## src/rtl/alu_arbiter.sv

```systemverilog
// alu_arbiter: round-robin arbiter that lets two requesters share one
// external combinational ALU. A transaction is three states long:
// IDLE (grant), EXEC (result capture), DONE (acknowledge pulse).
module alu_arbiter #(
   parameter int DATA_WIDTH = 8
) (
   input  logic                  i_clk,
   input  logic                  i_reset,
   input  logic                  i_req0,
   input  logic                  i_req1,
   input  logic [DATA_WIDTH-1:0] i_opA0,
   input  logic [DATA_WIDTH-1:0] i_opB0,
   input  logic [DATA_WIDTH-1:0] i_opA1,
   input  logic [DATA_WIDTH-1:0] i_opB1,
   input  logic [2:0]            i_aluOp0,
   input  logic [2:0]            i_aluOp1,
   input  logic [DATA_WIDTH-1:0] i_aluResult,
   output logic                  o_ack0,
   output logic                  o_ack1,
   output logic [DATA_WIDTH-1:0] o_result0,
   output logic [DATA_WIDTH-1:0] o_result1,
   output logic                  o_busy,
   output logic [DATA_WIDTH-1:0] o_aluOperand1,
   output logic [DATA_WIDTH-1:0] o_aluOperand2,
   output logic [2:0]            o_aluAluop
);

   typedef enum logic [1:0] {
      IDLE = 2'd0,
      EXEC = 2'd1,
      DONE = 2'd2
   } state_t;

   state_t                r_state;
   logic                  r_grantId;
   logic                  r_lastGrant;
   logic                  r_ack0;
   logic                  r_ack1;
   logic                  r_busy;
   logic [DATA_WIDTH-1:0] r_result0;
   logic [DATA_WIDTH-1:0] r_result1;
   logic [DATA_WIDTH-1:0] r_aluOperand1;
   logic [DATA_WIDTH-1:0] r_aluOperand2;
   logic [2:0]            r_aluAluop;

   logic                  w_anyReq;
   logic                  w_winner;
   logic [DATA_WIDTH-1:0] w_winOpA;
   logic [DATA_WIDTH-1:0] w_winOpB;
   logic [2:0]            w_winAluOp;

   // Pick the winner: a lone requester wins, a tie goes to whoever was not granted last.
   always_comb begin
      w_anyReq   = i_req0 | i_req1;
      w_winner   = (i_req0 & i_req1) ? ~r_lastGrant : i_req1;
      w_winOpA   = w_winner ? i_opA1   : i_opA0;
      w_winOpB   = w_winner ? i_opB1   : i_opB0;
      w_winAluOp = w_winner ? i_aluOp1 : i_aluOp0;
   end

   // Transaction sequencer: grant in IDLE, capture the ALU result in EXEC, pulse ACK in DONE.
   always_ff @(posedge i_clk) begin
      if (i_reset) begin
         r_state       <= IDLE;
         r_grantId     <= 1'b0;
         r_lastGrant   <= 1'b1;
         r_ack0        <= 1'b0;
         r_ack1        <= 1'b0;
         r_busy        <= 1'b0;
         r_result0     <= '0;
         r_result1     <= '0;
         r_aluOperand1 <= '0;
         r_aluOperand2 <= '0;
         r_aluAluop    <= 3'b000;
      end else begin
         case (r_state)
            IDLE: begin
               if (w_anyReq) begin
                  r_aluOperand1 <= w_winOpA;
                  r_aluOperand2 <= w_winOpB;
                  r_aluAluop    <= w_winAluOp;
                  r_grantId     <= w_winner;
                  r_lastGrant   <= w_winner;
                  r_busy        <= 1'b1;
                  r_state       <= EXEC;
               end
            end
            EXEC: begin
               if (r_grantId) begin
                  r_result1 <= i_aluResult;
               end else begin
                  r_result0 <= i_aluResult;
               end
               r_ack0  <= ~r_grantId;
               r_ack1  <= r_grantId;
               r_state <= DONE;
            end
            DONE: begin
               r_ack0  <= 1'b0;
               r_ack1  <= 1'b0;
               r_busy  <= 1'b0;
               r_state <= IDLE;
            end
            default: begin
               r_ack0  <= 1'b0;
               r_ack1  <= 1'b0;
               r_busy  <= 1'b0;
               r_state <= IDLE;
            end
         endcase
      end
   end

   assign o_ack0        = r_ack0;
   assign o_ack1        = r_ack1;
   assign o_busy        = r_busy;
   assign o_result0     = r_result0;
   assign o_result1     = r_result1;
   assign o_aluOperand1 = r_aluOperand1;
   assign o_aluOperand2 = r_aluOperand2;
   assign o_aluAluop    = r_aluAluop;

endmodule

```

## config.mk

```make
export PLATFORM = ihp-sg13g2
export DESIGN_NAME = alu_arbiter
export DESIGN_NICKNAME = d
export VERILOG_FILES = /design/src/rtl/alu_arbiter.sv
export SDC_FILE = /design/constraint.sdc
export NUM_CORES = 1
export LEC_CHECK = 0
export ABC_CLOCK_PERIOD_IN_PS = 1890
export BUFFER_PORTS_ARGS = -buffer_cell sg13g2_buf_2
export CORE_UTILIZATION = 55
export DETAILED_ROUTE_END_ITERATION = 12
export PLACE_DENSITY_LB_ADDON = 0.3
export SYNTH_ARGS = -nofsm -noshare
export SYNTH_HDL_FRONTEND = slang
export SYNTH_SLANG_ARGS = --single-unit
```

## constraint.sdc

```tcl
create_clock -name i_clk -period 1.89 [get_ports i_clk]
set_input_delay 0.567 -clock i_clk [delete_from_list [all_inputs] [get_ports i_clk]]
set_output_delay 0.567 -clock i_clk [all_outputs]
set_load 0.1 [all_outputs]
```

==> run summary, run 1 <==
Hold buffers post-CTS -> 0
Lkg Pwr -> 0.143 uW
R2R Path Start -> r_state[0]$_SDFFE_PP0P_
Post-cts gate resize count -> 0
HP Start -> o_busy$_SDFFE_PP0P_
Boundary Pins -> 88
Library cells used by synthesis -> 24
Via density per instance -> 5.51
Combinational Power Share -> 22.4%
Clock power share -> 17.6%
Critical path's top delay family -> buffers and inverters
Slew Viols, Final -> 0
Post-CTS setup buffer count -> 0
Worst-Margin Slew -> 0.303 ns
H-Tree Depth -> 3
Fmax -> 0.809 GHz
Final GP Congestion -> 0.521
Core Region -> 7190 sq um
Final Cycle Share -> 65.4%
Total CTS buffers -> 9
Status -> finished clean
Critical setup path kind -> in -> reg
Clock slew at the register clock pins of the worst setup and hold paths -> 0.05 ns
# nets final -> 438
Starting Density -> 58.0%
Final Power -> 2180 uW
Vias in the first global route -> 2200
Most common cell in the synthesized netlist -> dfrbpq_1
CP max stage cell -> buf_1
DRT iter0 DRCs -> 149
Post-synth top area cell -> dfrbpq_1
CTS tree -> done
Top cells by area, synth -> dfrbpq_1 49%, a221oi_1 13%, o21ai_1 6.3%
Final Util -> 73.3%
Power share of the sequential group -> 60.0%
Int Power -> 1600 uW
Synth Instances -> 242
Total wire length -> 8600 um
Chip width -> 122 um
CP endpoint kind -> flip-flop
Root buffer cell -> buf_4
IO Port Bufs -> 87
Skew final -> 0.00287 ns
GR Overflow Total -> 0
CP required -> 1.97 ns
#FFs+latches synth -> 42
Ys flop type -> dfrbpq_1
Largest net degree at the start of global routing -> 9
HPWL after DPL -> 7080 um
Die span in y -> 122 um
Vias post-DR -> 2160
Max cap viols -> 0
# Taps -> 0
Placed insts -> 377
WP buf/inv -> 4
Worst hold path class -> reg -> reg
Switching Power -> 584 uW
Finished Layout Cells -> 392
Worst Path Max Fanout -> 7
Drt drc -> 0
Switching Share -> 26.8%
Share of cells above drive strength 1 -> 25.5%
Max-fanout violation count -> 0
Mapped Area -> 4160 sq um
Pre-Repair DR Iteration Count -> 4
N_diodes -> 0
Clock sink count -> 42
Final hold violations -> 0
Sequential element share of the synthesized area -> 49.4%
Antenna-violating nets left -> 0
Critical Path AT -> 1.32 ns
Fillers -> 361
Warnings from Yosys -> 1
Crit path launch type -> primary input
Slew headroom -> 87.9%
First-pass GRT wire length -> 13400 um
Setup TNS Final -> 0 ns
Die area -> 14900 sq um
CTS max path bufs -> 2
Tmin final -> 1.24 ns
Avg Cell Area, Syn -> 17.2 sq um
# setup viols final -> 0
Critical path origin -> i_req1
Critical path's largest stage delay -> 0.16 ns
Rows -> 22
RSZ-0062 raised after global routing -> false
Average routed wire per standard cell -> 21.9 um
Layout area overhead -> 26.4%
Antenna violations before repair -> 0
Post-synth top area share -> 49.4%
Total Routing Usage GR -> 8.14%
Worst path cell trace -> buf_2, inv_2, buf_1, buf_1, a221oi_1, a221oi_1
Max rail drop VDD -> 6.98 mV
Most common library cells after synthesis -> 42 x dfrbpq_1, 38 x a221oi_1, 29 x o21ai_1
Clk Latency, worst-skew pair -> 0.22 ns
Power density cells -> 415 nW/um^2
-- path summary, 6_finish.rpt --
| kind | to | slack (ns) | cells past startpoint |
|---|---|---|---|
| setup / recovery | o_aluOperand1[4]$_SDFFE_PP0P_ | 0.65 | 6 |
| hold / removal | o_busy$_SDFFE_PP0P_ | 0.29 | 2 |
| setup reg to reg | o_result0[6]$_SDFFE_PP0P_ | 0.71 | 6 |
| hold reg to reg | o_busy$_SDFFE_PP0P_ | 0.29 | 2 |
-- sequential cells by signal, indices dropped and copies added, names as in the netlist --
register	flops
o_result1	8
o_busy	1
r_lastGrant	1
o_ack0	1
r_state	2
o_ack1	1
o_result0	8
o_aluAluop	3
o_aluOperand1	8
r_grantId	1
o_aluOperand2	8
-- cells in the final DEF (no fill, tap or decap), types with 3 or more instances in the layout --
cell type,instances
buf_1,34
a21oi_1,20
inv_1,27
nand2b_1,3
nand3_1,9
dfrbpq_1,42
nand2_1,11
nor2_1,4
a221oi_1,38
and2_1,21
o21ai_1,29
nand3b_1,9
buf_2,87
buf_4,9
tiehi,42
-- power groups by stage --
stage,Combinational [uW],Clock [uW],Sequential (uW)
after floorplan,188,0,1530
after global placement,484,0,1320
after detailed placement,488,0,1320
after CTS,489,392,1310
after global routing,523,423,1310
final,489,385,1310
-- through the flow --
stage	cell area (sq um)	worst slack, ns	hold WS (ns)
floorplan	4460	0.775	0.287
global placement	5100	0.478	0.285
detailed placement	5100	0.447	0.283
CTS	5260	0.658	0.296
global route	5260	0.606	0.313
finish	5260	0.654	0.293
-- routing by layer --
metal | track usage (%) | share of wire (%) | routed length [um]
Metal2 | 22.1 | 56 | 4820
Metal3 | 11.7 | 41 | 3520
Metal4 | 0 | 2.9 | 252
Metal5 | 0 | 0.10 | 9
-- worst reg2reg max path, stage by stage, from the launching register on --
cell	delay, ns
dfrbpq_1	0.21
buf_1	0.14
nor2b_2	0.14
buf_1	0.15
buf_1	0.18
nand3b_1	0.14
a21oi_1	0.09
-- kinds of logic (layout without fill, tap and decap cells) --
| group | Yosys count | in the layout | share of synthesized area [%] |
|---|---|---|---|
| flip-flops | 42 | 42 | 49.4 |
| buffers and inverters | 49 | 158 | 12.5 |
| AO/OA/AOI/OAI | 87 | 87 | 23.9 |
| other | 1 | 42 | 0.174 |
| AND/OR/NAND/NOR | 63 | 63 | 14.0 |
-- layout make-up --
class / instances / area [sq um] / area share, %
Inverter: 22 / 122 / 2.31
Clock inverter: 6 / 32.7 / 0.620
Timing Repair Buffer: 121 / 1040 / 19.7
Sequential cell: 42 / 2060 / 39.1
Multi-Input combinational cell: 150 / 1580 / 30.0
Clock buffer: 9 / 131 / 2.48
Tie cell: 42 / 305 / 5.79
Note: power is estimated with default switching activity, not from simulation.
==> run 2: changes to the inputs <==
- ABC_AREA: default -> 1
- ABC_CLOCK_PERIOD_IN_PS: 1890 -> 1100
- CORE_UTILIZATION: 55 -> 46
- clock period: 1.89 -> 1.1 ns (I/O delays scaled with it)
==> run summary, run 2 <==
Main combinational cell family by area after synthesis -> simple AND/OR/NAND/NOR gates
CTS tree -> done
Mapped Area -> 4090 sq um (-1.8%)
Simple-gate share of the synthesized area -> 40.1% (+26 points)
Hold WS -> 0.289 ns (-0.00474 ns)
Final hold violations -> 0 (unchanged)
Vias in the first global route -> 2163 (-1.7%)
#FFs+latches synth -> 42 (unchanged)
Slew Viols, Final -> 0 (unchanged)
Slew headroom -> 91.0% (+3.1 points)
Final Cycle Share -> 90.9%
Rows -> 24 (+9.1%)
Vias post-DR -> 2040 (-5.6%)
Critical Path AT -> 1.11 ns (-0.21 ns)
Most common library cells after synthesis -> 70 x nand2_1, 52 x nor2_1, 42 x dfrbpq_1
Int Power -> 2820 uW (+76%)
Mux contribution to synthesized area -> 0% (unchanged)
Chip width -> 129 um (+6.0%)
Pre-CTS setup slack -> 0.0105 ns (-0.436 ns)
Library cells used by synthesis -> 19 (-21%)
Starting Density -> 48.2% (-9.8 points)
Switching Share -> 28.1% (+1.3 points)
Switching Power -> 1100 uW (+89%)
HPWL after DPL -> 7240 um (+2.3%)
Power density cells -> 731 nW/um^2 (+76%)
Die span in y -> 129 um (+6.0%)
Final GP Congestion -> 0.542 (+4.1%)
Fmax -> 1.00 GHz
XOR/XNOR Fraction of Synth Area -> 0% (unchanged)
Post-synth top area cell -> dfrbpq_1
Final worst slack -> 0.100 ns (-0.554 ns)
Die area -> 16700 sq um (+12%)
Top cells by area, synth -> dfrbpq_1 50%, nand2_1 12%, nor2_1 9.2%
Clock slew at the register clock pins of the worst setup and hold paths -> 0.05 ns (about the same)
# setup viols final -> 0 (unchanged)
Most common cell in the synthesized netlist -> nand2_1
Setup TNS Final -> 0 ns (unchanged)
Clk Latency, worst-skew pair -> 0.22 ns (about the same)
Total wire length -> 8740 um (+1.7%)
# Taps -> 0 (unchanged)
Root buffer cell -> buf_4
Status -> finished clean
Clock sink count -> 42 (unchanged)
Largest net degree at the start of global routing -> 9 (unchanged)
Worst hold path class -> in -> reg
Crit path launch type -> flip-flop
Via density per instance -> 4.65 (-16%)
Boundary Pins -> 88 (unchanged)
Clock power share -> 17.1% (-0.5 points)
Post-synth top area share -> 50.3% (+0.90 points)
Warnings from Yosys -> 1 (unchanged)
Skew final -> 0.00456 ns (+0.00169 ns)
Synth Instances -> 285 (+18%)
CP endpoint kind -> flip-flop
Most Crowded Layer GR -> Metal2
Max cap viols -> 0 (unchanged)
Worst Path Max Fanout -> 5 (-2)
Ys flop type -> dfrbpq_1
GRT Metal2 Usage -> 18.0% (-4.1 points)
DRT iter0 DRCs -> 101 (-32%)
Antenna-violating nets left -> 0 (unchanged)
Pre-Repair DR Iteration Count -> 4 (unchanged)
First-pass GRT wire length -> 13300 um (-0.49%)
Core Region -> 8490 sq um (+18%)
Average routed wire per standard cell -> 19.9 um (-9.2%)
Layout area overhead -> 31.2%
Commonest cells after routing, fill and taps aside -> 95 x buf_2, 70 x nand2_1, 52 x nor2_1, 42 x dfrbpq_1, 42 x tiehi
Hold buffers post-CTS -> 0 (unchanged)
Power share of the sequential group -> 58.0% (-2.0 points)
N_diodes -> 0 (unchanged)
Drt drc -> 0 (unchanged)
Critical setup path kind -> reg -> reg
Metal4 Resource Use GR -> 0% (unchanged)
# nets final -> 485 (+11%)
Total CTS buffers -> 9 (unchanged)
IO Port Bufs -> 87 (unchanged)
Max-fanout violation count -> 0 (unchanged)
Max rail drop VDD -> 13.2 mV (+89%)
Worst-Margin Slew -> 0.226 ns (-0.0774 ns)
Combinational Power Share -> 25.0% (+2.6 points)
Commonest non-fill, non-tap cell in the layout -> buf_2
CP required -> 1.21 ns (-0.76 ns)
Compound-Gate Fraction of Synth Area -> 1.11% (-23 points)
GR Overflow Total -> 0 (unchanged)
Lkg Pwr -> 0.220 uW (+54%)
H-Tree Depth -> 3 (unchanged)
CTS max path bufs -> 2 (unchanged)
Metal3 Track Usage GR -> 11.9% (+0.24 points)
Sequential element share of the synthesized area -> 50.3% (+0.90 points)
Tmin final -> 1.00 ns
Share of cells above drive strength 1 -> 30.8% (+5.2 points)
Total Routing Usage GR -> 7.31% (-0.82 points)
Antenna violations before repair -> 0 (unchanged)
Avg Cell Area, Syn -> 14.3 sq um (-17%)
==> run 2: cell count changes after synthesis, moves of 16 or more <==
cell / before / now
a221oi_1: 38 / 0
o21ai_1: 29 / 1
nor3_1: 1 / 17
and2_1: 21 / 0
nand2_1: 11 / 70
nor2_1: 4 / 52
a21oi_1: 20 / 4
==> run 2: cell type report <==
type                            instances  area (sq um)
Timing Repair Buffer                  113          1020
Inverter                               25           140
Clock buffer                            9           131
Multi-Input combinational cell        202          1680
Fill cell                             473          3130
Tie cell                               42           305
Sequential cell                        42          2060
Clock inverter                          6          32.7
==> run 2: per-stage QoR <==
stage | power (uW) | cell area, sq um | instances | utilization [%]
6_report | 3920 | 5370 | 439 | 63.2
5_1_grt | 4080 | 5370 | 439 | 63.2
4_1_cts | 3940 | 5350 | 438 | 63.0
3_5_place_dp | 3270 | 5190 | 423 | 61.1
3_3_place_gp | 3260 | 5190 | 423 | 61.1
2_1_floorplan | 3040 | 4390 | 326 | -
==> run 2: path summary, 6_finish.rpt <==
| path | startpoint | endpoint | slack [ns] | depth (start not counted) |
|---|---|---|---|---|
| worst max-delay path | r_state[1]$_SDFFE_PP0P_ | o_aluOperand2[3]$_SDFFE_PP0P_ | 0.10 | 7 |
| worst min-delay path | i_reset | o_result0[2]$_SDFFE_PP0P_ | 0.29 | 2 |
| worst max register to register | r_state[1]$_SDFFE_PP0P_ | o_aluOperand2[3]$_SDFFE_PP0P_ | 0.10 | 7 |
| worst min register to register | o_result1[6]$_SDFFE_PP0P_ | o_result1[6]$_SDFFE_PP0P_ | 0.31 | 2 |
==> run 2: per-layer routing <==
layer   wire length, um  vias to the layer above
Metal5                0                        -
Metal4              107                        0
Metal2             4670                      853
Metal1                -                     1167
Metal3             3960                       20
==> run 2: logic make-up after synthesis <==
kind of cell / Yosys count
buffers and inverters: 40
other: 1
AO/OA/AOI/OAI: 5
flip-flops: 42
AND/OR/NAND/NOR: 197
==> run 2: timing repair <==
item,in CTS,in global routing
setup endpoints to repair,0,6
setup buffers,0,1
resized for setup,0,1
hold endpoints to repair,0,0
==> run 2: power groups by stage <==
stage	Clock [uW]	Combinational, uW	Sequential, uW
after floorplan	0	334	2700
after global placement	0	962	2290
after detailed placement	0	974	2300
after CTS	690	976	2270
after global routing	750	1050	2280
final	668	978	2270
==> run 2: critical path: stages, from the launching register on <==
cell and delay (ns):
dfrbpq_1 0.22, nor2_2 0.15, inv_2 0.05, nor2_2 0.13
buf_2 0.17, nand2_2 0.07, nor2b_2 0.06, nor2_1 0.04
==> run 3: changes to the inputs <==
- CORE_MARGIN: default -> 22
==> run summary, run 3 (synthesized netlist as in run 2, its figures left out) <==
Status -> finished clean
Slew headroom -> 91.1% (+0.11 points)
Critical path's largest stage delay -> 0.22 ns (about the same)
Starting Density -> 47.9% (-0.25 points)
Final hold violations -> 0 (unchanged)
Antenna-violating nets left -> 0 (unchanged)
First-pass GRT wire length -> 14400 um (+8.5%)
Post-CTS setup buffer count -> 0 (unchanged)
HPWL after DPL -> 7380 um (+1.9%)
Pre-CTS setup slack -> 0.0204 ns (+0.00987 ns)
Critical Path AT -> 0.66 ns (-0.45 ns)
Rows -> 24 (unchanged)
Skew final -> 0.00752 ns (+0.00296 ns)
Fmax -> 1.01 GHz (+1.3%)
Worst hold path class -> in -> reg
Setup TNS Final -> 0 ns (unchanged)
Commonest non-fill, non-tap cell in the layout -> buf_2
Clk Latency, worst-skew pair -> 0.23 ns (about the same)
Crit path launch type -> flip-flop
N_diodes -> 0 (unchanged)
Total wire length -> 9030 um (+3.4%)
H-Tree Depth -> 3 (unchanged)
Largest net degree at the start of global routing -> 9 (unchanged)
Final worst slack -> 0.113 ns (+0.0132 ns)
Lkg Pwr -> 0.215 uW (-2.4%)
WP buf/inv -> 1 (-1)
CP required -> 0.77 ns (-0.44 ns)
Worst Path Max Fanout -> 2 (-3)
Antenna violations before repair -> 0 (unchanged)
Critical path's top delay family -> buffers and inverters
Drt drc -> 0 (unchanged)
IO Port Bufs -> 87 (unchanged)
Core Region -> 8530 sq um (+0.51%)
Share of cells above drive strength 1 -> 30.3% (-0.48 points)
CTS max path bufs -> 2 (unchanged)
Max cap viols -> 0 (unchanged)
Slew Viols, Final -> 0 (unchanged)
Root buffer cell -> buf_4
Power density cells -> 732 nW/um^2 (+0.22%)
GR Overflow Total -> 0 (unchanged)
Total Routing Usage GR -> 6.80% (-0.52 points)
Critical setup path kind -> reg -> out
Clock slew at the register clock pins of the worst setup and hold paths -> 0.05 ns (about the same)
# setup viols final -> 0 (unchanged)
Via density per instance -> 4.69 (+0.98%)
Commonest cells after routing, fill and taps aside -> 92 x buf_2, 70 x nand2_1, 52 x nor2_1, 42 x dfrbpq_1, 42 x tiehi
Vias post-DR -> 2046 (+0.29%)
RSZ-0062 raised after global routing -> false
FF-to-FF setup slack -> 0.13 ns (+0.03 ns)
CP max stage cell -> buf_2
Chip width -> 138 um (+7.0%)
Max rail drop VDD -> 6.92 mV (-48%)
Final GP Congestion -> 0.548 (+1.1%)
CTS tree -> done
Vias in the first global route -> 2240 (+3.6%)
Total CTS buffers -> 9 (unchanged)
# Taps -> 0 (unchanged)
Max-fanout violation count -> 0 (unchanged)
DRT iter0 DRCs -> 63 (-38%)
Final Cycle Share -> 89.7% (-1.2 points)
Die span in y -> 138 um (+7.0%)
Worst path cell trace -> buf_2
Pre-Repair DR Iteration Count -> 4 (unchanged)
Clock sink count -> 42 (unchanged)
Tmin final -> 0.987 ns (-0.0132 ns)
# nets final -> 482 (-0.62%)
Die area -> 19100 sq um (+14%)
Worst-Margin Slew -> 0.223 ns (-0.00273 ns)
Boundary Pins -> 88 (unchanged)
Layout area overhead -> 30.5%
CP endpoint kind -> primary output
Average routed wire per standard cell -> 20.7 um (+4.1%)
## run 3: cell type report
cell class,instances,area (sq um)
Clock buffer,9,131
Clock inverter,6,32.7
Fill cell,519,3200
Inverter,25,140
Multi-Input combinational cell,202,1680
Sequential cell,42,2060
Tie cell,42,305
Timing Repair Buffer,110,989
## run 3: timing repair
item,4_1_cts,5_1_grt
endpoints found under the setup margin,0,1
hold buffers,0,0
gates resized for setup,0,1
## run 3: report_power, final
part	switching [uW]	internal (uW)
Clock	356	317
Sequential	43.5	2230
Combinational	700	266
Total	1100	2810
## run 3: metal layers
| layer | vias to the layer above | part of all wire [%] | GRT usage (%) | wire [um] |
|---|---|---|---|---|
| Metal1 | 1162 | - | - | - |
| Metal2 | 878 | 56 | 17.8 | 5060 |
| Metal3 | 6 | 44 | 10.3 | 3940 |
| Metal4 | 0 | 0.43 | 0 | 39 |
| Metal5 | - | 0 | 0 | 0 |
## run 3: per-stage QoR
step / utilization, % / std cells / power [uW] / hold WS [ns] / cell area, sq um
after floorplan: - / 326 / 3040 / 0.287 / 4390
after global placement: 60.6 / 421 / 3250 / 0.291 / 5170
after detailed placement: 60.6 / 421 / 3260 / 0.297 / 5170
after CTS: 62.5 / 436 / 3940 / 0.259 / 5340
after global routing: 62.5 / 436 / 4080 / 0.257 / 5340
final: 62.5 / 436 / 3910 / 0.268 / 5340
## run 3: worst paths after layout
check	start	endpoint	depth (start not counted)
worst max register to register	r_state[1]$_SDFFE_PP0P_	o_aluOperand1[1]$_SDFFE_PP0P_	7
worst max-delay path	o_aluOperand2[1]$_SDFFE_PP0P_	o_aluOperand2[1]	1
worst min register to register	o_result1[0]$_SDFFE_PP0P_	o_result1[0]$_SDFFE_PP0P_	2
worst min-delay path	i_reset	o_result0[0]$_SDFFE_PP0P_	2
